--- src/rtl/comparator_pkg.sv ---
// Shared constants and types for the 13-bit comparator: operand width, slice width,
// the operand typedef and a helper that sizes the slice chain.
package comparator_pkg;

    localparam int CMP_WIDTH = 13;
    localparam int SLICE_W   = 4;

    typedef logic [CMP_WIDTH-1:0] operand_t;

    function automatic int slice_count(input int width);
        return (width + SLICE_W - 1) / SLICE_W;
    endfunction

endpackage

--- src/rtl/comparator_13bits_slice.sv ---
// One 4-bit unsigned compare slice; the top chains these MSB-first.
module comparator_slice
    import comparator_pkg::*;
(
    input  logic [SLICE_W-1:0] a,
    input  logic [SLICE_W-1:0] b,
    output logic               eq,
    output logic               lt,
    output logic               gt
);

    always_comb begin
        eq = (a == b);
        lt = (a < b);
        gt = (a > b);
    end

endmodule

--- src/rtl/comparator_13bits.sv ---
// Equality comparator with registered flag and rising-match pulse; registered
// unsigned LT/GT are added when COMPARATOR_13BITS_MAGNITUDE_EN is defined.
module comparator_13bits
    import comparator_pkg::*;
#(
    parameter int WIDTH = CMP_WIDTH
) (
    output logic             EQ,
    input  logic [WIDTH-1:0] A,
    input  logic [WIDTH-1:0] B,
    input  logic             clk,
    input  logic             rst_n,
    output logic             EQ_R,
    output logic             MATCH_P
`ifdef COMPARATOR_13BITS_MAGNITUDE_EN
    ,
    output logic             LT,
    output logic             GT
`endif
);

    localparam int NSLICE = slice_count(WIDTH);
    localparam int PAD_W  = NSLICE * SLICE_W;

    logic [PAD_W-1:0]  a_pad;
    logic [PAD_W-1:0]  b_pad;
    logic [NSLICE-1:0] s_eq;
    logic [NSLICE-1:0] s_lt;
    logic [NSLICE-1:0] s_gt;
    logic              eq_all;
    logic              lt_all;
    logic              gt_all;

    // Zero-extend so the top slice compares equal on its unused bits.
    always_comb begin
        a_pad              = '0;
        b_pad              = '0;
        a_pad[WIDTH-1:0]   = A;
        b_pad[WIDTH-1:0]   = B;
    end

    for (genvar i = 0; i < NSLICE; i++) begin : g_slice
        comparator_slice u_slice (
            .a  (a_pad[i*SLICE_W +: SLICE_W]),
            .b  (b_pad[i*SLICE_W +: SLICE_W]),
            .eq (s_eq[i]),
            .lt (s_lt[i]),
            .gt (s_gt[i])
        );
    end

    // The most significant differing slice decides the magnitude result.
    always_comb begin
        eq_all = 1'b1;
        lt_all = 1'b0;
        gt_all = 1'b0;
        for (int i = NSLICE - 1; i >= 0; i--) begin
            if (eq_all) begin
                lt_all = s_lt[i];
                gt_all = s_gt[i];
                eq_all = s_eq[i];
            end
        end
    end

    assign EQ = eq_all;

    logic eq_r_d, eq_r_q;
    logic match_p_d, match_p_q;

    always_comb begin
        eq_r_d    = eq_all;
        match_p_d = eq_all & ~eq_r_q;
    end

    always_ff @(posedge clk or negedge rst_n) begin
        if (!rst_n) begin
            eq_r_q    <= 1'b0;
            match_p_q <= 1'b0;
        end else begin
            eq_r_q    <= eq_r_d;
            match_p_q <= match_p_d;
        end
    end

    assign EQ_R    = eq_r_q;
    assign MATCH_P = match_p_q;

`ifdef COMPARATOR_13BITS_MAGNITUDE_EN
    logic lt_d, lt_q;
    logic gt_d, gt_q;

    always_comb begin
        lt_d = lt_all;
        gt_d = gt_all;
    end

    always_ff @(posedge clk or negedge rst_n) begin
        if (!rst_n) begin
            lt_q <= 1'b0;
            gt_q <= 1'b0;
        end else begin
            lt_q <= lt_d;
            gt_q <= gt_d;
        end
    end

    assign LT = lt_q;
    assign GT = gt_q;
`else
    logic unused_mag;
    assign unused_mag = lt_all ^ gt_all;
`endif

endmodule

--- config.mk ---
export PLATFORM = asap7
export DESIGN_NAME = comparator_13bits
export DESIGN_NICKNAME = d
export VERILOG_FILES = /design/src/rtl/comparator_pkg.sv /design/src/rtl/comparator_13bits_slice.sv /design/src/rtl/comparator_13bits.sv
export SDC_FILE = /design/constraint.sdc
export NUM_CORES = 1
export LEC_CHECK = 0
export ABC_AREA = 1
export BUFFER_PORTS_ARGS = -buffer_cell BUFx4_ASAP7_75t_R
export CAP_MARGIN = 10
export CORE_AREA = 0.5 0.5 4.6 4.8
export CORNER = TC
export DETAILED_ROUTE_END_ITERATION = 8
export DIE_AREA = 0 0 5.1 5.3
export HOLD_SLACK_MARGIN = 8.0
export SLEW_MARGIN = 20
export SYNTH_ARGS = -nofsm -noshare
export SYNTH_HDL_FRONTEND = slang
export SYNTH_SLANG_ARGS = --single-unit
--- constraint.sdc ---
# times in ps, capacitances in fF
create_clock -name clk -period 200 [get_ports clk]
set_clock_uncertainty 5 [all_clocks]
set_input_delay 10 -clock clk [delete_from_list [all_inputs] [get_ports clk]]
set_output_delay 10 -clock clk [all_outputs]
set_load 1 [all_outputs]
==> results.md, run 1 <==
* Post-synth top area cell: XNOR2x1
* Num Clock Sinks at 2
* Pins Over Slew Limit at 0
* PortBufs at 30
* CORE AREA at roughly 16 um2
* Synth Area per Inst at approximately 0.16 um2
* Die W at around 5.1 um
* DP Wirelength at ~77 um
* Yosys warns at 1
* Sw Ratio at a little under a third
* Global-route wire length before repair at 137 um
* CTS tree: built
* Status: finished clean
* Top Ports at 31
* Fill cells at between 90 and 100
* Tot Pwr at 0.0000630 W
* Max_slew headroom at between 80% and 90%
* Distinct cells, synth at 12
* Overflow after GRT at 0
* Synthesized cell area at 4.78 um2
* Placer Congestion at ~0.47
* Synth top area share at slightly below 30%
* Cell total after placement at between 90 and 100
* Final setup viols at 0
* DRT iter0 DRCs at 0
* Max Fclk at 6130 MHz
* Number of global-route vias before repair at approximately 460
* Peak VDD IR at ~1.6 mV
* Max stage delay cell, worst path: XOR2x2
* Final wirelength at 75 um
* CTS H-tree lvls at 1
* Worst-Skew Late Latency at ~32 ps
* Overall routing resource usage at under 10%
* Final nets at between 90 and 100
* Int Power at 0.0000440 W
* Initial core utilization at 29.2%
* WL per Instance at approximately 0.77 um
* Crit path max fanout at 2
* Pwr Density at a little under 7000 nW/um2
* Antenna-violating nets left at 0
* CP delay by family, top: simple AND/OR/NAND/NOR gates
* Data arrival, critical path at around 150 ps
* Seq/Total Area, Yosys at approximately 16%
* DR DRC count at 0
* Fin. Hold Viols at 0
* Area grow syn2layout at 92.4%
* Switching pwr at approximately 0.000019 W
* Root buffer cell: BUFx2
* Final worst-path cycle share at 81.6%
* Register share of total power at between 10% and 20%
* Layout cell share with drive strength beyond 1 at 70.1%
* Total number of vias at roughly 370
* Maximum buffer depth of the clock tree at 2
* # Post-CTS Setup Buffers at 0
* Crit path capture type: output pin
* Cells along the critical path: BUFx4 -> XOR2x2 -> NOR2x2 -> NAND3x2 -> NOR2x2 -> BUFx4
* Die Area at about 27 um2
* Max cap viols at 0
* Hold Crit Class: primary input to async pin
* Iteration count of the initial detailed-routing pass at 1
* Chip height at between 5 and 6 um
* Startpoint types: primary input
* Fin crit period at 163 ps
* Reg clk slew, reported paths at ~6.9 ps
* Setup_tns at 0 ps
* Rows at 15
* Clock Power Share at 33.0%
* ANT cells at 0
* CP required at 185 ps
* Top post-synthesis cells by area: XNOR2x1, DFFASRHQNx1, XOR2x2
* Cell count after synthesis at 30
* Worst-Margin Slew at roughly 33 ps
* CTS buffer count at 3
* Largest net degree at the start of global routing at 3
* Avg Vias per Cell at ~3.8
* Combinational power share at 56.7%
* Worst Path Class, Setup: primary input to output pin
* Leak at between 7 and 8 nW
* Fin cells at 97
* Unrepaired setup endpoints after global routing: false
* Synth Register Bits at 2
* Worst path bufs/invs at 2
* Largest stage delay on the critical path at around 35 ps
==> final timing paths <==
kind	start	end	slack (ps)	depth (start not counted)
setup / recovery	B[1]	EQ	37	6
hold / removal	rst_n	EQ_R	16	4
setup reg to reg	EQ_R	MATCH_P	89	2
hold reg to reg	EQ_R	MATCH_P	69	2
max in group asynchronous	rst_n	MATCH_P	160	4
min in group clk	A[12]	EQ_R	34	6
==> worst min-delay path, delay by kind of cell <==
family / cells / cell delay (ps)
buffers and inverters: 4 / 69
==> repair_timing <==
action,in CTS,in global routing
hold buffers,3,0
resized for setup,0,0
endpoints found under the hold margin,2,0
==> routing by layer <==
layer  track usage, %  routed length (um)
M6                  0                   0
M3               8.69                  38
M2               7.25                  21
M4               1.95                  10
M5               2.50                   5
M7                  0                   0
==> metrics by stage <==
| step | cell area [um2] | hold slack, ps | setup slack [ps] | utilization (%) |
|---|---|---|---|---|
| after floorplan | 4.83 | -16.2 | 84.8 | - |
| after global placement | 8.76 | 2.42 | 36.6 | 53.4 |
| after detailed placement | 8.76 | 2.50 | 36.3 | 53.4 |
| after CTS | 9.20 | 15.6 | 36.3 | 56.1 |
| after global routing | 9.20 | 17.1 | 32.0 | 56.1 |
| final | 9.20 | 16.4 | 36.8 | 56.1 |
==> area by class of cell <==
cell class / count / area [um2] / area share, %
Clock buffer: 3 / 0.219 / 2.38
Tie cell: 2 / 0.0875 / 0.951
Timing Repair Buffer: 33 / 3.28 / 35.7
Multi-Input combinational cell: 25 / 3.89 / 42.3
Sequential cell: 2 / 0.758 / 8.24
Tap cell: 30 / 0.875 / 9.51
Inverter: 2 / 0.0875 / 0.951
==> layout by cell type, fill, tap and decap left out <==
cell type / n
BUFx4: 30
XNOR2x1: 8
BUFx2: 6
XOR2x2: 4
NAND2x1: 4
NOR2x2: 3
DFFASRHQNx1: 2
TIEHIx1: 2
INVx1: 2
NOR2x1: 2
XNOR2x2: 1
NAND3x2: 1
NAND2x2: 1
NOR3x2: 1
==> synth_stat cells <==
cell type    number
INVx1             2
XNOR2x2           1
NOR2x1            2
DFFASRHQNx1       2
XNOR2x1           8
NOR3x2            1
TIEHIx1           1
NAND2x1           4
NAND3x2           1
NOR2x2            3
NAND2x2           1
XOR2x2            4
==> power by group through the flow <==
stage                     registers, W  clock network [W]  logic (W)
after floorplan             0.00000652                  0  0.0000179
after global placement      0.00000652                  0  0.0000349
after detailed placement    0.00000652                  0  0.0000351
after CTS                   0.00000643          0.0000211  0.0000361
after global routing        0.00000643          0.0000216  0.0000371
final                       0.00000644          0.0000208  0.0000357
==> logic make-up after synthesis <==
family        share of synthesized area, %
xor+xnor                              46.0
simple gates                          35.4
flops                                 15.9
buf+inv                               1.83
other cells                          0.915
==> sequential cells by signal, summed over array words and instances (netlist names) <==
| signal | cells |
|---|---|
| EQ_R | 1 |
| MATCH_P | 1 |
Note: power is estimated with default switching activity, not from simulation.
==> run 2: changes to the inputs <==
--- a/config.mk
+++ b/config.mk
@@ -5,7 +5,7 @@
 export SDC_FILE = /design/constraint.sdc
 export NUM_CORES = 1
 export LEC_CHECK = 0
-export ABC_AREA = 1
+export ABC_AREA = 0
 export BUFFER_PORTS_ARGS = -buffer_cell BUFx4_ASAP7_75t_R
 export CAP_MARGIN = 10
 export CORE_AREA = 0.5 0.5 4.6 4.8
==> constraint.sdc (replaced) <==
# times in ps, capacitances in fF
create_clock -name clk -period 163 [get_ports clk]
set_clock_uncertainty 5 [all_clocks]
set_input_delay 8.15 -clock clk [delete_from_list [all_inputs] [get_ports clk]]
set_output_delay 8.15 -clock clk [all_outputs]
set_load 1 [all_outputs]
==> run 2 against run 1 <==
Against the previous run:
- hold slack worse by 1.8 ps
- power up 12%
- clock-buffer cell count unchanged
- design area down 9.7%
- sequential share of layout area up 0.88 points
- worst setup slack worse by 33 ps
- critical path type unchanged
- largest power group unchanged
- via count down 1.1%
- first-iteration DRC count unchanged
- die area unchanged
- synthesized area down 19%
- clock power up 24%
==> results.md, run 2 <==
* Register share of total power at 11.2% (was 10.2%)
* Die W at 5.10 um (unchanged)
* Ys async rst share at 100% (unchanged)
* Die Area at 27.0 um2 (unchanged)
* Most common cell after layout, fill and taps aside: BUFx4 (unchanged)
* Max_slew headroom at 90.1% (was 89.6%)
* Reg clk slew, reported paths at 7 ps (about the same)
* Int Power at 0.0000528 W (was 0.0000440 W)
* Global-route wire length before repair at 141 um (was 137 um)
* Overall routing resource usage at 4.44% (was 4.18%)
* Clock Power Share at 36.6% (was 33.0%)
* Synthesized cell area at 3.88 um2 (was 4.78 um2)
* DRT iter0 DRCs at 0 (unchanged)
* CTS buffer count at 3 (unchanged)
* Setup_tns at 0 ps (unchanged)
* Chip height at 5.30 um (unchanged)
* Flop2flop setup slack at 44 ps (was 89 ps)
* ANT cells at 0 (unchanged)
* Num Clock Sinks at 2 (unchanged)
* Switching pwr at 0.0000178 W (was 0.0000190 W)
* Peak VDD IR at 2.22 mV (was 1.64 mV)
* Synth Area per Inst at 0.162 um2 (was 0.159 um2)
* Synth Register Bits at 2 (unchanged)
* Synth top area share at 36.1% (was 29.3%)
* Avg Vias per Cell at 3.99 (was 3.78)
* Total number of vias at 363 (was 367)
* Area grow syn2layout at 114% (was 92.4%)
* DR DRC count at 0 (unchanged)
* Fin crit period at about 160 ps
* Largest net degree at the start of global routing at 3 (unchanged)
* FF-to-FF End: MATCH_P (unchanged)
* Max cap viols at 0 (unchanged)
* Worst r2r src: EQ_R (unchanged)
* Top post-synthesis cells by area: XNOR2x1, XNOR2x2, DFFASRHQNx1 (was XNOR2x1, DFFASRHQNx1, XOR2x2)
* Fill cells at 98 (was 96)
* Post-synth top area cell: XNOR2x1 (unchanged)
* Combinational power share at 52.2% (was 56.7%)
* Maximum buffer depth of the clock tree at 2 (unchanged)
* Synth top cells by count: XNOR2x1, XNOR2x2, AND4x1, DFFASRHQNx1, INVx1 (was XNOR2x1, NAND2x1, XOR2x2, NOR2x2)
* CTS tree: built (unchanged)
* Rows at 15 (unchanged)
* Tot Pwr at 0.0000705 W (was 0.0000630 W)
* WL per Instance at 0.868 um (was 0.773 um)
* Crit path max fanout at 2 (unchanged)
* Unrepaired setup endpoints after global routing: false (unchanged)
* Final setup viols at 0 (unchanged)
* PortBufs at 30 (unchanged)
* Hold Crit Class: primary input to async pin (unchanged)
* Worst Path Class, Setup: primary input to output pin (unchanged)
* Startpoint types: primary input (unchanged)
* Final worst-path cycle share at a little over nine tenths
* Top Ports at 31 (unchanged)
* Cell count after synthesis at 24 (was 30)
* Sw Ratio at 25.2% (was 30.1%)
* Pins Over Slew Limit at 0 (unchanged)
* Worst-Skew Late Latency at 32 ps (about the same)
* Data arrival, critical path at 147 ps (was 148 ps)
* Initial core utilization at 23.6% (was 29.2%)
* Crit path capture type: output pin (unchanged)
* Final nets at 91 (was 97)
* Multi-input gate area in the final layout at 2.99 um2 (was 3.89 um2)
* DR WL M3 at 38 um (unchanged)
* Critical Path Start: A[3] (was B[1])
* Most common cell in the netlist: XNOR2x1 (unchanged)
* Worst setup endpoint: EQ (unchanged)
* Root buffer cell: BUFx2 (unchanged)
* Cell total after placement at 85 (was 91)
* Fin. Hold Viols at 0 (unchanged)
* Layout cell share with drive strength beyond 1 at 72.1% (was 70.1%)
* Number of global-route vias before repair at 473 (was 458)
* Design area at 8.31 um2 (was 9.20 um2)
* Leak at 6.83 nW (was 7.21 nW)
* Seq/Total Area, Yosys at 19.5% (was 15.9%)
* FF/Latch Area at 0.758 um2 (unchanged)
* Distinct cells, synth at 10 (was 12)
* # Post-CTS Setup Buffers at 0 (unchanged)
* Status: finished clean (unchanged)
* Antenna-violating nets left at 0 (unchanged)
* CP required at 150 ps (was 185 ps)
* Reg2Reg Depth at 1 (was 2)
* Placed Area at 7.86 um2 (was 8.76 um2)
* Pwr Density at 8490 nW/um2 (was 6850 nW/um2)
* DP Wirelength at 76.2 um (was 77.1 um)
* CTS H-tree lvls at 1 (unchanged)
* Max Fclk at between 6000 and 7000 MHz
* Most frequent cells in the layout: BUFx4, XNOR2x1, BUFx2, XNOR2x2 (was BUFx4, XNOR2x1, BUFx2, XOR2x2, NAND2x1)
* CORE AREA at 16.4 um2 (unchanged)
* Fin cells at 91 (was 97)
* Iteration count of the initial detailed-routing pass at 1 (unchanged)
* WL M2 at 17 um (was 21 um)
* Yosys warns at 1 (unchanged)
* Most used DFF post-synth: DFFASRHQNx1 (unchanged)
* Final wirelength at 79 um (was 75 um)
* Placer Congestion at 0.475 (was 0.472)
* Overflow after GRT at 0 (unchanged)
* Worst-Margin Slew at 31.6 ps (was 33.3 ps)
* WL M4 at 15 um (was 10 um)
==> run 2: cell families (layout without fill, tap and decap cells) <==
family / Yosys count / in the layout / synth area share, %
other: 1 / 2 / 1.13
buffers and inverters: 2 / 38 / 2.26
and+or+nand+nor: 6 / 6 / 20.3
xor gates and xnor gates: 13 / 13 / 56.8
DFF: 2 / 2 / 19.5
==> run 2: final cells by class <==
class / count / share of cell area (%)
flip-flops and latches: 2 / 9.12
tie cells: 2 / 1.05
well taps: 30 / 10.5
inverters: 2 / 1.05
clock buffers: 3 / 2.63
repair buffers: 33 / 39.6
multi-input cells: 19 / 36.0
==> run 2: stage by stage <==
| stage | utilization, % | hold WS [ps] | setup slack [ps] |
|---|---|---|---|
| after floorplan | - | -18.0 | 31.7 |
| after detailed placement | 47.9 | 0.532 | -0.564 |
| after global routing | 50.7 | 13.8 | 0.224 |
| after CTS | 50.7 | 13.0 | 2.61 |
| final | 50.7 | 14.6 | 3.29 |
| after global placement | 47.9 | 0.558 | -0.975 |
==> run 2: per-layer routing <==
metal  vias up  part of all wire, %  GRT usage [%]
M7           -                    0              0
M1         138                    -              -
M3          39                   48           8.32
M6           0                    0              0
M5           0                   10           3.83
M4          20                   19           3.54
M2         166                   22           6.37
==> run 2: worst min path at each step <==
stage | end | slack, ps | cells past startpoint
5_1_grt | MATCH_P | 14 | 4
3_5_place_dp | EQ_R | 0.5 | 1
6_report | MATCH_P | 15 | 4
3_3_place_gp | EQ_R | 0.6 | 1
4_1_cts | MATCH_P | 13 | 4
2_1_floorplan | EQ_R | -18 | 0
==> run 2: what timing repair did <==
action                                 4_1_cts  5_1_grt
pin swaps                                    2        1
cloned                                       0        0
hold buffers                                 3        0
resized for setup                            1        0
endpoints found under the hold margin        2        0
setup endpoints to repair                    1        1
==> run 2: critical path: stages <==
cell     delay (ps)
BUFx4            22
XNOR2x2          28
AND3x1           29
AND4x2           39
BUFx4f           19
==> run 2: power groups by stage <==
stage          clock (W)  combinational, W  sequential, W
4_1_cts        0.0000264         0.0000370     0.00000789
3_5_place_dp           0         0.0000358     0.00000800
6_report       0.0000258         0.0000368     0.00000790
2_1_floorplan          0         0.0000148     0.00000800
5_1_grt        0.0000277         0.0000383     0.00000789
3_3_place_gp           0         0.0000355     0.00000800
==> run 3: changes to the inputs <==
--- a/config.mk
+++ b/config.mk
@@ -12,6 +12,7 @@
 export CORNER = TC
 export DETAILED_ROUTE_END_ITERATION = 8
 export DIE_AREA = 0 0 5.1 5.3
+export GPL_TIMING_DRIVEN = 0
 export HOLD_SLACK_MARGIN = 8.0
 export SLEW_MARGIN = 20
 export SYNTH_ARGS = -nofsm -noshare
==> run 3 against run 2 <==
Against the previous run:
- non-clock buffer count grew 3
- worst setup slack gained 1.9 ps
- fmax grew 1.2%
- sequential power is essentially flat
- hold slack lost 0.63 ps
- wire length shrank 8.9%
- via count grew 1.1%
- sequential share of layout area shrank 0.28 points
- global-route usage shrank 0.33 points
==> results.md, run 3 (synthesized netlist as in run 2, its figures left out) <==
* Worst Path Class, Setup: primary input to output pin (unchanged)
* Peak VDD IR at 2.13 mV (was 2.22 mV)
* Int Power at 0.0000543 W (was 0.0000528 W)
* DR DRC count at 0 (unchanged)
* Leak at 7.34 nW (was 6.83 nW)
* ANT cells at 0 (unchanged)
* Placer Congestion at 0.485 (was 0.475)
* Hold Crit Class: primary input to async pin (unchanged)
* Crit path max fanout at 2 (unchanged)
* Max Fclk at 6340 MHz (was 6260 MHz)
* Maximum buffer depth of the clock tree at 2 (unchanged)
* Global-route wire length before repair at 133 um (was 141 um)
* Root buffer cell: BUFx2 (unchanged)
* Pwr Density at 8390 nW/um2 (was 8490 nW/um2)
* Register share of total power at 11.0% (was 11.2%)
* Max cap viols at 0 (unchanged)
* DRT iter0 DRCs at 0 (unchanged)
* Cell total after placement at 85 (unchanged)
* Fin. Hold Viols at 0 (unchanged)
* Status: finished clean (unchanged)
* Fin util at 52.3% (was 50.7%)
* Fin crit period at 158 ps (was 160 ps)
* Chip height at 5.30 um (unchanged)
* Avg Vias per Cell at 3.90 (was 3.99)
* Clock Power Share at 35.4% (was 36.6%)
* Final nets at 94 (was 91)
* Sw Ratio at 24.5% (was 25.2%)
* Reg clk slew, reported paths at 7 ps (about the same)
* Crit path capture type: output pin (unchanged)
* CORE AREA at 16.4 um2 (unchanged)
* Most common cell after layout, fill and taps aside: BUFx4 (unchanged)
* Pins Over Slew Limit at 0 (unchanged)
* Overall routing resource usage at 4.12% (was 4.44%)
* CTS tree: built (unchanged)
* Area grow syn2layout at 121% (was 114%)
* Layout cell share with drive strength beyond 1 at 73.4% (was 72.1%)
* Fill cells at 94 (was 98)
* Die W at 5.10 um (unchanged)
* Most frequent cells in the layout: BUFx4, XNOR2x1, BUFx2, XNOR2x2, BUFx3 (was BUFx4, XNOR2x1, BUFx2, XNOR2x2)
* Switching pwr at 0.0000177 W (was 0.0000178 W)
* Final setup viols at 0 (unchanged)
* Hold_ws at 14.0 ps (was 14.6 ps)
* WL per Instance at 0.766 um (was 0.868 um)
* Flop2flop setup slack at 43 ps (was 44 ps)
* Setup_tns at 0 ps (unchanged)
* Overflow after GRT at 0 (unchanged)
* Worst-Skew Late Latency at 32 ps (about the same)
* Data arrival, critical path at 145 ps (was 147 ps)
* CTS buffer count at 3 (unchanged)
* Initial core utilization at 23.6% (unchanged)
* Num Clock Sinks at 2 (unchanged)
* Rows at 15 (unchanged)
* CTS H-tree lvls at 1 (unchanged)
* Top Ports at 31 (unchanged)
* Worst-Margin Slew at 30.9 ps (was 31.6 ps)
* Total number of vias at 367 (was 363)
* Final worst-path cycle share at 96.8% (was 98.0%)
* DP Wirelength at 70.8 um (was 76.2 um)
* Die Area at 27.0 um2 (unchanged)
* Unrepaired setup endpoints after global routing: false (unchanged)
* Startpoint types: primary input (unchanged)
* Final wirelength at 72 um (was 79 um)
* Tot Pwr at 0.0000720 W (was 0.0000705 W)
* CP required at 150 ps (about the same)
* Antenna-violating nets left at 0 (unchanged)
* Max_slew headroom at 90.3% (was 90.1%)
* Combinational power share at 53.6% (was 52.2%)
* PortBufs at 30 (unchanged)
* Number of global-route vias before repair at 444 (was 473)
* Largest net degree at the start of global routing at 3 (unchanged)
* Fin cells at 94 (was 91)
* Iteration count of the initial detailed-routing pass at 1 (unchanged)
==> run 3: changes by cell type in the layout (fill, tap and decap cells not counted) <==
cell,delta
BUFx3,+3
==> run 3: cell type report <==
cell class | count | area (um2) | area share (%)
Timing Repair Buffer | 36 | 3.56 | 41.5
Multi-Input combinational cell | 19 | 2.99 | 34.9
Tap cell | 30 | 0.875 | 10.2
Sequential cell | 2 | 0.758 | 8.84
Clock buffer | 3 | 0.219 | 2.55
Inverter | 2 | 0.0875 | 1.02
Tie cell | 2 | 0.0875 | 1.02
==> run 3: worst max-delay path, cell delays in order <==
cell	delay [ps]
BUFx4	22
XNOR2x2	29
AND3x1	27
AND4x2	38
BUFx4f	19
==> run 3: through the flow <==
stage / instance area (um2) / setup slack, ps
finish: 8.57 / 5.23
global route: 8.57 / 2.70
CTS: 8.47 / 0.0459
detailed placement: 7.86 / -0.596
global placement: 7.86 / -0.664
floorplan: 3.92 / 31.7
==> run 3: per-layer routing <==
layer / part of all wire, % / track usage (%) / wire, um
M2: 25 / 5.72 / 18
M3: 46 / 7.71 / 33
M4: 18 / 4.07 / 13
M5: 8.3 / 3.00 / 6
M6: 0 / 0 / 0
M7: 0 / 0 / 0
==> run 3: final timing paths <==
kind,start,endpoint,depth (start not counted)
max,A[3],EQ,5
min,rst_n,EQ_R,4
max reg2reg,EQ_R,MATCH_P,1
min reg2reg,EQ_R,MATCH_P,1
max in group asynchronous,rst_n,MATCH_P,4
min in group clk,A[10],EQ_R,4
==> run 3: repair_timing <==
item | in CTS | in global routing
pin swaps | 2 | 3
endpoints found under the setup margin | 1 | 1
hold buffers | 3 | 0
setup buffers | 2 | 1
endpoints found under the hold margin | 2 | 0
gates cloned | 0 | 0
gates resized for setup | 0 | 1
==> run 3: power groups by stage <==
stage	combinational (W)	clock [W]	sequential, W
4_1_cts	0.0000380	0.0000261	0.00000790
5_1_grt	0.0000402	0.0000278	0.00000789
3_3_place_gp	0.0000355	0	0.00000800
6_report	0.0000386	0.0000255	0.00000790
2_1_floorplan	0.0000148	0	0.00000800
3_5_place_dp	0.0000357	0	0.00000800
